===== src/rtl/demux_destino_pkg.sv =====
// Shared definitions for the egress destination router.
package demux_destino_pkg;

  localparam int DEST_W   = 2;
  localparam int NUM_DEST = 4;

  typedef enum logic {
    ST_IDLE   = 1'b0,
    ST_ACTIVE = 1'b1
  } state_t;

  // Destination index to one-hot push vector.
  function automatic logic [NUM_DEST-1:0] dest_onehot(input logic [DEST_W-1:0] dest);
    logic [NUM_DEST-1:0] oh;
    oh       = '0;
    oh[dest] = 1'b1;
    return oh;
  endfunction

endpackage


===== src/rtl/demux_hold_buf.sv =====
// Two-entry in-order hold buffer; accepts push and pop in the same cycle.
module demux_hold_buf #(
  parameter int W = 6
) (
  input  logic         clk,
  input  logic         reset_L,
  input  logic         push,
  input  logic         pop,
  input  logic [W-1:0] din,
  output logic [W-1:0] head,
  output logic [1:0]   count
);

  logic [W-1:0] mem [2];
  logic         rd_ptr;
  logic         wr_ptr;
  logic         do_pop;
  logic         do_push;

  assign do_pop  = pop & (count != 2'd0);
  assign do_push = push & ((count != 2'd2) | do_pop);
  assign head    = mem[rd_ptr];

  // Storage, pointers and occupancy.
  always_ff @(posedge clk or negedge reset_L) begin
    if (!reset_L) begin
      mem[0] <= '0;
      mem[1] <= '0;
      rd_ptr <= 1'b0;
      wr_ptr <= 1'b0;
      count  <= 2'd0;
    end else begin
      if (do_push) begin
        mem[wr_ptr] <= din;
        wr_ptr      <= ~wr_ptr;
      end
      if (do_pop) begin
        rd_ptr <= ~rd_ptr;
      end
      case ({do_push, do_pop})
        2'b10:   count <= count + 2'd1;
        2'b01:   count <= count - 2'd1;
        default: count <= count;
      endcase
    end
  end

endmodule


===== src/rtl/demux_destino.sv =====
// Egress router: drains the mid FIFO and steers each word to one of four
// destination FIFOs by its 2-bit destination field, holding words in order
// while their destination is almost full.
//
//   state     | meaning
//   ST_IDLE   | no new pops; in-flight and held words still drain
//   ST_ACTIVE | pops issued whenever the mid FIFO has data and nothing is held
module demux_destino
  import demux_destino_pkg::*;
#(
  parameter int DATA_W   = 6,
  parameter int DEST_LSB = 4
) (
  input  logic              clk,
  input  logic              reset_L,
  input  logic              enable,
  input  logic              empty_in,
  input  logic [DATA_W-1:0] data_in,
  output logic              pop_in,
  input  logic              almost_full0,
  input  logic              almost_full1,
  input  logic              almost_full2,
  input  logic              almost_full3,
  output logic              push0,
  output logic              push1,
  output logic              push2,
  output logic              push3,
  output logic [DATA_W-1:0] data_out,
  output logic              idle
);

  state_t                state;
  state_t                state_nxt;
  logic                  inflight;
  logic [NUM_DEST-1:0]   af;
  logic [NUM_DEST-1:0]   push_q;
  logic [DATA_W-1:0]     hold_head;
  logic [1:0]            hold_count;
  logic [DEST_W-1:0]     dest_in;
  logic [DEST_W-1:0]     head_dest;
  logic                  drain;
  logic                  direct;
  logic                  hold_push;

  assign af        = {almost_full3, almost_full2, almost_full1, almost_full0};
  assign {push3, push2, push1, push0} = push_q;
  assign dest_in   = data_in[DEST_LSB +: DEST_W];
  assign head_dest = hold_head[DEST_LSB +: DEST_W];

  // Held head leaves first; a new arrival goes direct only when nothing is held.
  assign drain     = (hold_count != 2'd0) & ~af[head_dest];
  assign direct    = inflight & (hold_count == 2'd0) & ~af[dest_in];
  assign hold_push = inflight & ~direct;

  // State register.
  always_ff @(posedge clk or negedge reset_L) begin
    if (!reset_L) state <= ST_IDLE;
    else          state <= state_nxt;
  end

  // Next state and pop request; pop is forced low during reset.
  always_comb begin
    state_nxt = state;
    pop_in    = 1'b0;
    case (state)
      ST_IDLE: begin
        if (enable) state_nxt = ST_ACTIVE;
      end
      ST_ACTIVE: begin
        if (!enable) state_nxt = ST_IDLE;
        pop_in = reset_L & ~empty_in & (hold_count == 2'd0);
      end
      default: state_nxt = ST_IDLE;
    endcase
  end

  // Read data from the mid FIFO is valid the cycle after the pop.
  always_ff @(posedge clk or negedge reset_L) begin
    if (!reset_L) inflight <= 1'b0;
    else          inflight <= pop_in;
  end

  demux_hold_buf #(.W(DATA_W)) u_hold (
    .clk     (clk),
    .reset_L (reset_L),
    .push    (hold_push),
    .pop     (drain),
    .din     (data_in),
    .head    (hold_head),
    .count   (hold_count)
  );

  // Registered push; data_out keeps its last value when nothing is pushed.
  always_ff @(posedge clk or negedge reset_L) begin
    if (!reset_L) begin
      push_q   <= '0;
      data_out <= '0;
    end else if (drain) begin
      push_q   <= dest_onehot(head_dest);
      data_out <= hold_head;
    end else if (direct) begin
      push_q   <= dest_onehot(dest_in);
      data_out <= data_in;
    end else begin
      push_q   <= '0;
    end
  end

  assign idle = ~inflight & (hold_count == 2'd0) & ~(|push_q) &
                (empty_in | (state == ST_IDLE));

endmodule


===== config.mk =====
export PLATFORM = ihp-sg13g2
export DESIGN_NAME = demux_destino
export DESIGN_NICKNAME = d
export VERILOG_FILES = /design/src/rtl/demux_destino_pkg.sv /design/src/rtl/demux_hold_buf.sv /design/src/rtl/demux_destino.sv
export SDC_FILE = /design/constraint.sdc
export NUM_CORES = 1
export LEC_CHECK = 0
export ABC_AREA = 1
export BUFFER_PORTS_ARGS = -buffer_cell sg13g2_buf_4
export CORE_UTILIZATION = 30
export CTS_BUF_LIST = sg13g2_buf_8
export DETAILED_ROUTE_END_ITERATION = 6
export GPL_TIMING_DRIVEN = 0
export HOLD_SLACK_MARGIN = 0.03
export PLACE_DENSITY_LB_ADDON = 0.12
export SYNTH_ARGS = -nofsm -noshare
export SYNTH_HDL_FRONTEND = slang
export SYNTH_SLANG_ARGS = --single-unit

===== constraint.sdc =====
create_clock -name clk -period 1.2 [get_ports clk]
set_clock_uncertainty 0.1 [all_clocks]
set_input_delay 0.12 -clock clk [delete_from_list [all_inputs] [get_ports clk]]
set_output_delay 0.12 -clock clk [all_outputs]
set_load 0.05 [all_outputs]

==> reports/metrics.yaml, run 1 <==
rsz0062_at_grt: "yes"
start_util_pct: 31.7
path_clk_slew_ns: 0.03
ant_nets: 0
vias: 1428
syn_avg_cell_area_um2: 14.5
status: "complete, but fails checks"
cp.required_ns: 1.12
clkLatencyLatePin_ns: 0.14
rows: 24
total_power_mw: 4.81
critPathMostFrequentCell: "nand2_2"
layout_commonest_cell: "nand2_1"
post-route-period-util_pct: 112
io_buffers: 25
ys_warn_count: 1
wirelength_um: 5920
period_minus_slack_ns: 1.34
max-cap-violations: 0
gr-total-overflow: 0
critPathMaxFanout: 6
cellPowerDensity_nw_per_um2: 1260
grt_pass1_wl_um: 9390
grt_max_degree: 9
track_usage_pct: 4.88
pre_cts_ws_ns: -0.450
ys_ff_latch: 28
crit_cells: 12
layout-drive-gt1-share_pct: 33.5
syn_area_um2: 2720
nets: 276
cp_top_family: "simple AND/OR/NAND/NOR gates"
cts_tree: "built"
grt_pass1_vias: 1489
slew_viol_final: 0
dp_hpwl_um: 4270
ios: 26
critPathMaxStageDelay_ns: 0.22
setup_viol: 24
ys_types: 23
die_area_um2: 17000
seq_area_frac_synth_pct: 50.4
cp-end-kind: "flop"
syn_nets: 201
min_path_type: "primary input to flop"
placed_area_um2: 3180
hold_depth: 3
clockBufferDepth: 2
crit_start: "u_hold.rd_ptr"
area_growth_pct: 40.6
synthCells: 187
cp.arrival_ns: 1.27
viasPerCell: 5.43
hold_violations: 0
antenna_found_initial: 0
crit_chain: "inv_4 > nand2_2 > nand2_2 > nand3_1 > nand2_2 > nor2b_2 > nand2_2 > nand2_2 > buf_2 > buf_8 > nand4_1 > nand2_1"
drv_fanout: 0
fp.dieH_um: 130
criticalPathCategory: "flop to flop"
maxSlewHeadroom_pct: 91.0
worst-r2r-cell-count: 12
ff2ff_setup_slack_ns: -0.14
rr_endpoint: "u_hold.mem[11]"
tap_cells: 0
clock_sinks: 28
cellLeakagePower_nw: 320
crit_path_start_kind: "flop"
worstMarginPinSlew_ns: 0.227
final_area_um2: 3820
drcViolationCount: 0
routedWlPerCell_um: 22.5
htreeDepth: 2
core_area_um2: 8580
drtPass1Iterations: 4
fmax_mhz: 745
place_congestion: 0.494
critical_path_buf_inv_count: 3
final_cell_mix: "nand2_1, buf_4, buf_1, dfrbpq_1, nand2_2"
vdd_drop_max_v: 0.00786
rr_startpoint: "u_hold.rd_ptr"
die_w_um: 130
cts_root_buf: "buf_8"
crit_slowest_cell: "dfrbpq_2"
diodes: 0
violations: "setup timing"
drtIter0Drc: 70
cts_buffers: 5
worst_slack_ns: -0.142
crit_path_end: "u_hold.mem[11]"
[power by group]
| group | internal (mW) | total [mW] | switching, mW |
|---|---|---|---|
| combinational | 1.14 | 2.31 | 1.17 |
| sequential | 1.81 | 1.96 | 0.147 |
| clock | 0.316 | 0.546 | 0.230 |
[tightest hold or removal path, delay by kind of cell]
kind          cells  cell delay [ns]
buf+inv           1             0.07
simple gates      2             0.08
[metrics by stage]
| step | hold slack, ns | TNS [ns] | util (%) | std cells |
|---|---|---|---|---|
| floorplan | 0.0522 | 0 | - | 187 |
| global placement | 0.112 | -5.02 | 36.2 | 212 |
| detailed placement | 0.113 | -9.32 | 37.1 | 223 |
| CTS | 0.0530 | -1.94 | 43.1 | 256 |
| global route | 0.0583 | -4.40 | 44.6 | 263 |
| finish | 0.0596 | -2.24 | 44.6 | 263 |
[Yosys cell counts]
library cell | count | area share (%)
buf_8 | 1 | 0.87
nand2b_1 | 7 | 2.3
nor2_2 | 2 | 0.80
nand4_1 | 12 | 4.8
nand2_2 | 7 | 2.8
a21oi_1 | 5 | 1.7
a21o_1 | 1 | 0.47
dfrbpq_1 | 28 | 50
o21ai_1 | 5 | 1.7
xnor2_1 | 1 | 0.53
buf_4 | 1 | 0.53
inv_4 | 1 | 0.40
nor2b_1 | 5 | 1.7
nor2b_2 | 2 | 0.93
a22oi_1 | 2 | 0.80
xor2_1 | 1 | 0.53
inv_1 | 20 | 4.0
nor3_1 | 5 | 1.7
nor2_1 | 7 | 1.9
nand2_1 | 51 | 14
nand3_1 | 20 | 6.7
buf_2 | 2 | 0.67
buf_1 | 1 | 0.27
[flip-flops by register name, summed over array words and instances (netlist names)]
signal         flops
data_out           6
state              1
u_hold.wr_ptr      1
u_hold.mem        12
push_q             4
u_hold.rd_ptr      1
u_hold.count       2
inflight           1
[final cells by class]
class	count	area, um^2
Inverter	21	129
Clock buffer	5	118
Clock inverter	3	16.3
Buffer	5	78.0
Multi-Input combinational cell	133	1240
Fill cell	542	4760
Sequential cell	28	1380
Timing Repair Buffer	68	864
[metal layers]
layer	global-route usage (%)	vias up	wire length, um	share of wire [%]
Metal5	0	-	0	0
Metal4	0	0	55	0.93
Metal3	7.66	16	2550	43
Metal2	12.5	625	3310	56
Metal1	-	787	-	-
[worst min path at each step]
stage,end,start,slack (ns)
2_1_floorplan,state,enable,0.05
3_3_place_gp,state,enable,0.11
3_5_place_dp,state,enable,0.11
4_1_cts,u_hold.mem[6],data_in[0],0.05
5_1_grt,u_hold.mem[2],data_in[2],0.06
6_report,u_hold.mem[8],data_in[2],0.06
[cells by family after synthesis]
group	Yosys count	share of synthesized area, %
compound gates	13	4.60
xor+xnor	2	1.07
buf+inv	26	6.74
flops	28	50.4
simple gates	118	37.2
[repair_timing]
| action | 4_1_cts | 5_1_grt |
|---|---|---|
| endpoints found under the setup margin | 27 | 27 |
| endpoints found under the hold margin | 1 | 0 |
| hold buffers | 1 | 0 |
| gates resized for setup | 31 | 24 |
| pin swaps | 12 | 13 |
| setup buffers | 25 | 11 |
(Power assumes the default switching activity.)
==> inputs of run 2 (changes only) <==
--- a/config.mk
+++ b/config.mk
@@ -5,7 +5,6 @@
 export SDC_FILE = /design/constraint.sdc
 export NUM_CORES = 1
 export LEC_CHECK = 0
-export ABC_AREA = 1
 export BUFFER_PORTS_ARGS = -buffer_cell sg13g2_buf_4
 export CORE_UTILIZATION = 30
 export CTS_BUF_LIST = sg13g2_buf_8
==> run 2 against run 1 <==
Net effect: the run still ends with setup timing unresolved; maximum frequency down 8.1%; combinational power down 27%; die area down 3.5%; register-to-register slack worse by 0.12 ns; core utilization down 3.0 points; synthesized area down 4.8%; power down 15%.
==> reports/metrics.yaml, run 2 <==
status: "complete, but fails checks"
violations: "setup timing"
synth_top_area_cell: "dfrbpq_1"
core_area_um2: 8400
maxSlewHeadroom_pct: 90.3
regMostFlops: "u_hold.mem"
dp_hpwl_um: 3610
synth_most_common_cell: "dfrbpq_1"
viasPerCell: 5.89
start_util_pct: 30.8
cp_top_family: "compound AO/OA/AOI/OAI gates"
ys_warn_count: 1
drcViolationCount: 0
cp-end-kind: "flop"
criticalPathCategory: "flop to flop"
critPathMaxFanout: 6
post-route-util_pct: 41.6
period_minus_slack_ns: 1.46
power_switching_mw: 1.12
routedWlPerCell_um: 27.3
critPathMostFrequentCell: "buf_8"
nets: 204
syn_avg_cell_area_um2: 20.5
layout_commonest_cell: "buf_4"
syn_nets: 140
wirelength_um: 5210
rsz0062_at_grt: "yes"
cts_tree: "built"
total_power_mw: 4.10
place_congestion: 0.454
ant_nets: 0
synth_area_leaders: "dfrbpq_1, mux2_1, mux2_2, o21ai_1, nand2_1"
post-route-period-util_pct: 122
syn_area_um2: 2590
fmax_mhz: 685
seq_area_frac_synth_pct: 53.0
final_cell_count_no_fill: 191
gr-total-overflow: 0
area_growth_pct: 35.0
comb_power_share_pct: 40.9
worst_hold_slack_ns: 0.0762
critical_path_buf_inv_count: 3
vias: 1125
p_int_mw: 2.98
reg_top3: "u_hold.mem x12, data_out x6, push_q x4"
clockBufferDepth: 2
cellPowerDensity_nw_per_um2: 1170
dp_cells: 158
crit_slowest_cell: "dfrbpq_2"
crit_path_start_kind: "flop"
largest_reg_flops: 12
hold_violations: 0
cts_buffers: 5
drtIter0Drc: 41
fp.dieH_um: 128
pwr-share-clk_pct: 13.4
crit_chain: "buf_8 > or2_1 > o21ai_1 > a221oi_1 > buf_1 > a21oi_2 > nor3_2 > buf_8 > mux2_1"
rows: 24
drv_fanout: 0
critPathMaxStageDelay_ns: 0.21
die_area_um2: 16400
drtPass1Iterations: 4
vdd_drop_max_v: 0.0154
layout-drive-gt1-share_pct: 34.6
worst_slack_ns: -0.260
cellLeakagePower_nw: 332
pwr-share-seq_pct: 45.7
ios: 26
setup_viol: 26
max-cap-violations: 0
grt_max_degree: 9
synth_common_cells: "dfrbpq_1, mux2_1, o21ai_1"
final_cell_mix: "buf_4, dfrbpq_1, buf_1, mux2_1, buf_8"
worstMarginPinSlew_ns: 0.242
ys_types: 27
clkLatencyLatePin_ns: 0.14
fin_setup_tns_ns: -5.10
htreeDepth: 2
diodes: 0
slew_viol_final: 0
clock_sinks: 28
p_sw_share_pct: 27.2
synthCells: 126
tap_cells: 0
min_path_type: "primary input to flop"
synth_top_area_share_pct: 53.0
cp.required_ns: 1.13
grt_pass1_wl_um: 7830
die_w_um: 128
ys_ff_latch: 28
antenna_found_initial: 0
path_clk_slew_ns: 0.03
cp.arrival_ns: 1.39
track_usage_pct: 4.50
io_buffers: 25
grt_pass1_vias: 1171
synth_ff_type: "dfrbpq_1"
cts_root_buf: "buf_8"
## run 2: per-stage QoR
stage               setup WS (ns)  area, um^2
finish                     -0.260        3490
floorplan                  -0.111        2620
global placement           -0.316        2980
CTS                        -0.224        3510
global route               -0.327        3490
detailed placement         -0.606        3030
## run 2: what timing repair did
item / in CTS / in global routing
setup buffers: 25 / 6
setup endpoints to repair: 26 / 27
gates resized for setup: 16 / 6
endpoints found under the hold margin: 1 / 0
hold buffers: 1 / 0
pin swaps: 16 / 9
cloned: 0 / 0
## run 2: routing by layer
layer	wire length, um	global-route usage (%)	up-vias
Metal1	-	-	604
Metal2	2950	11.6	513
Metal3	2220	6.93	8
Metal4	31	0	0
Metal5	0	0	-
## run 2: cell families (layout without fill, tap and decap cells)
kind of cell / count (synthesis) / count (layout) / synth area share (%)
AO/OA/AOI/OAI: 18 / 18 / 7.21
flip-flops: 28 / 28 / 53.0
multiplexers: 26 / 26 / 18.6
AND/OR/NAND/NOR: 45 / 45 / 16.7
buffers and inverters: 6 / 71 / 2.80
XOR/XNOR: 3 / 3 / 1.68
## run 2: area by class of cell
| type | count | area (um^2) |
|---|---|---|
| multi-input combinational | 92 | 1180 |
| timing repair buffer | 58 | 738 |
| clock inverter | 3 | 16.3 |
| fill | 518 | 4910 |
| sequential | 28 | 1380 |
| buffer | 2 | 47.2 |
| clock buffer | 5 | 118 |
| inverter | 3 | 16.3 |
## run 2: final timing paths
check	end	cells after the start	slack, ns	startpoint
min reg2reg	data_out[4]	2	0.21	data_out[4]
max reg2reg	u_hold.mem[0]	9	-0.26	u_hold.rd_ptr
min in group asynchronous	u_hold.rd_ptr	2	0.26	reset_L
max	u_hold.mem[0]	9	-0.26	u_hold.rd_ptr
max in group asynchronous	data_out[1]	3	0.38	reset_L
min	u_hold.mem[1]	2	0.08	data_in[1]
## run 2: power by group through the flow
stage | sequential, mW | combinational [mW] | clock [mW]
after floorplan | 2.02 | 0.783 | 0
after global placement | 1.89 | 1.25 | 0
after CTS | 1.88 | 1.73 | 0.559
final | 1.87 | 1.68 | 0.549
after global routing | 1.90 | 1.80 | 0.601
after detailed placement | 1.90 | 1.27 | 0
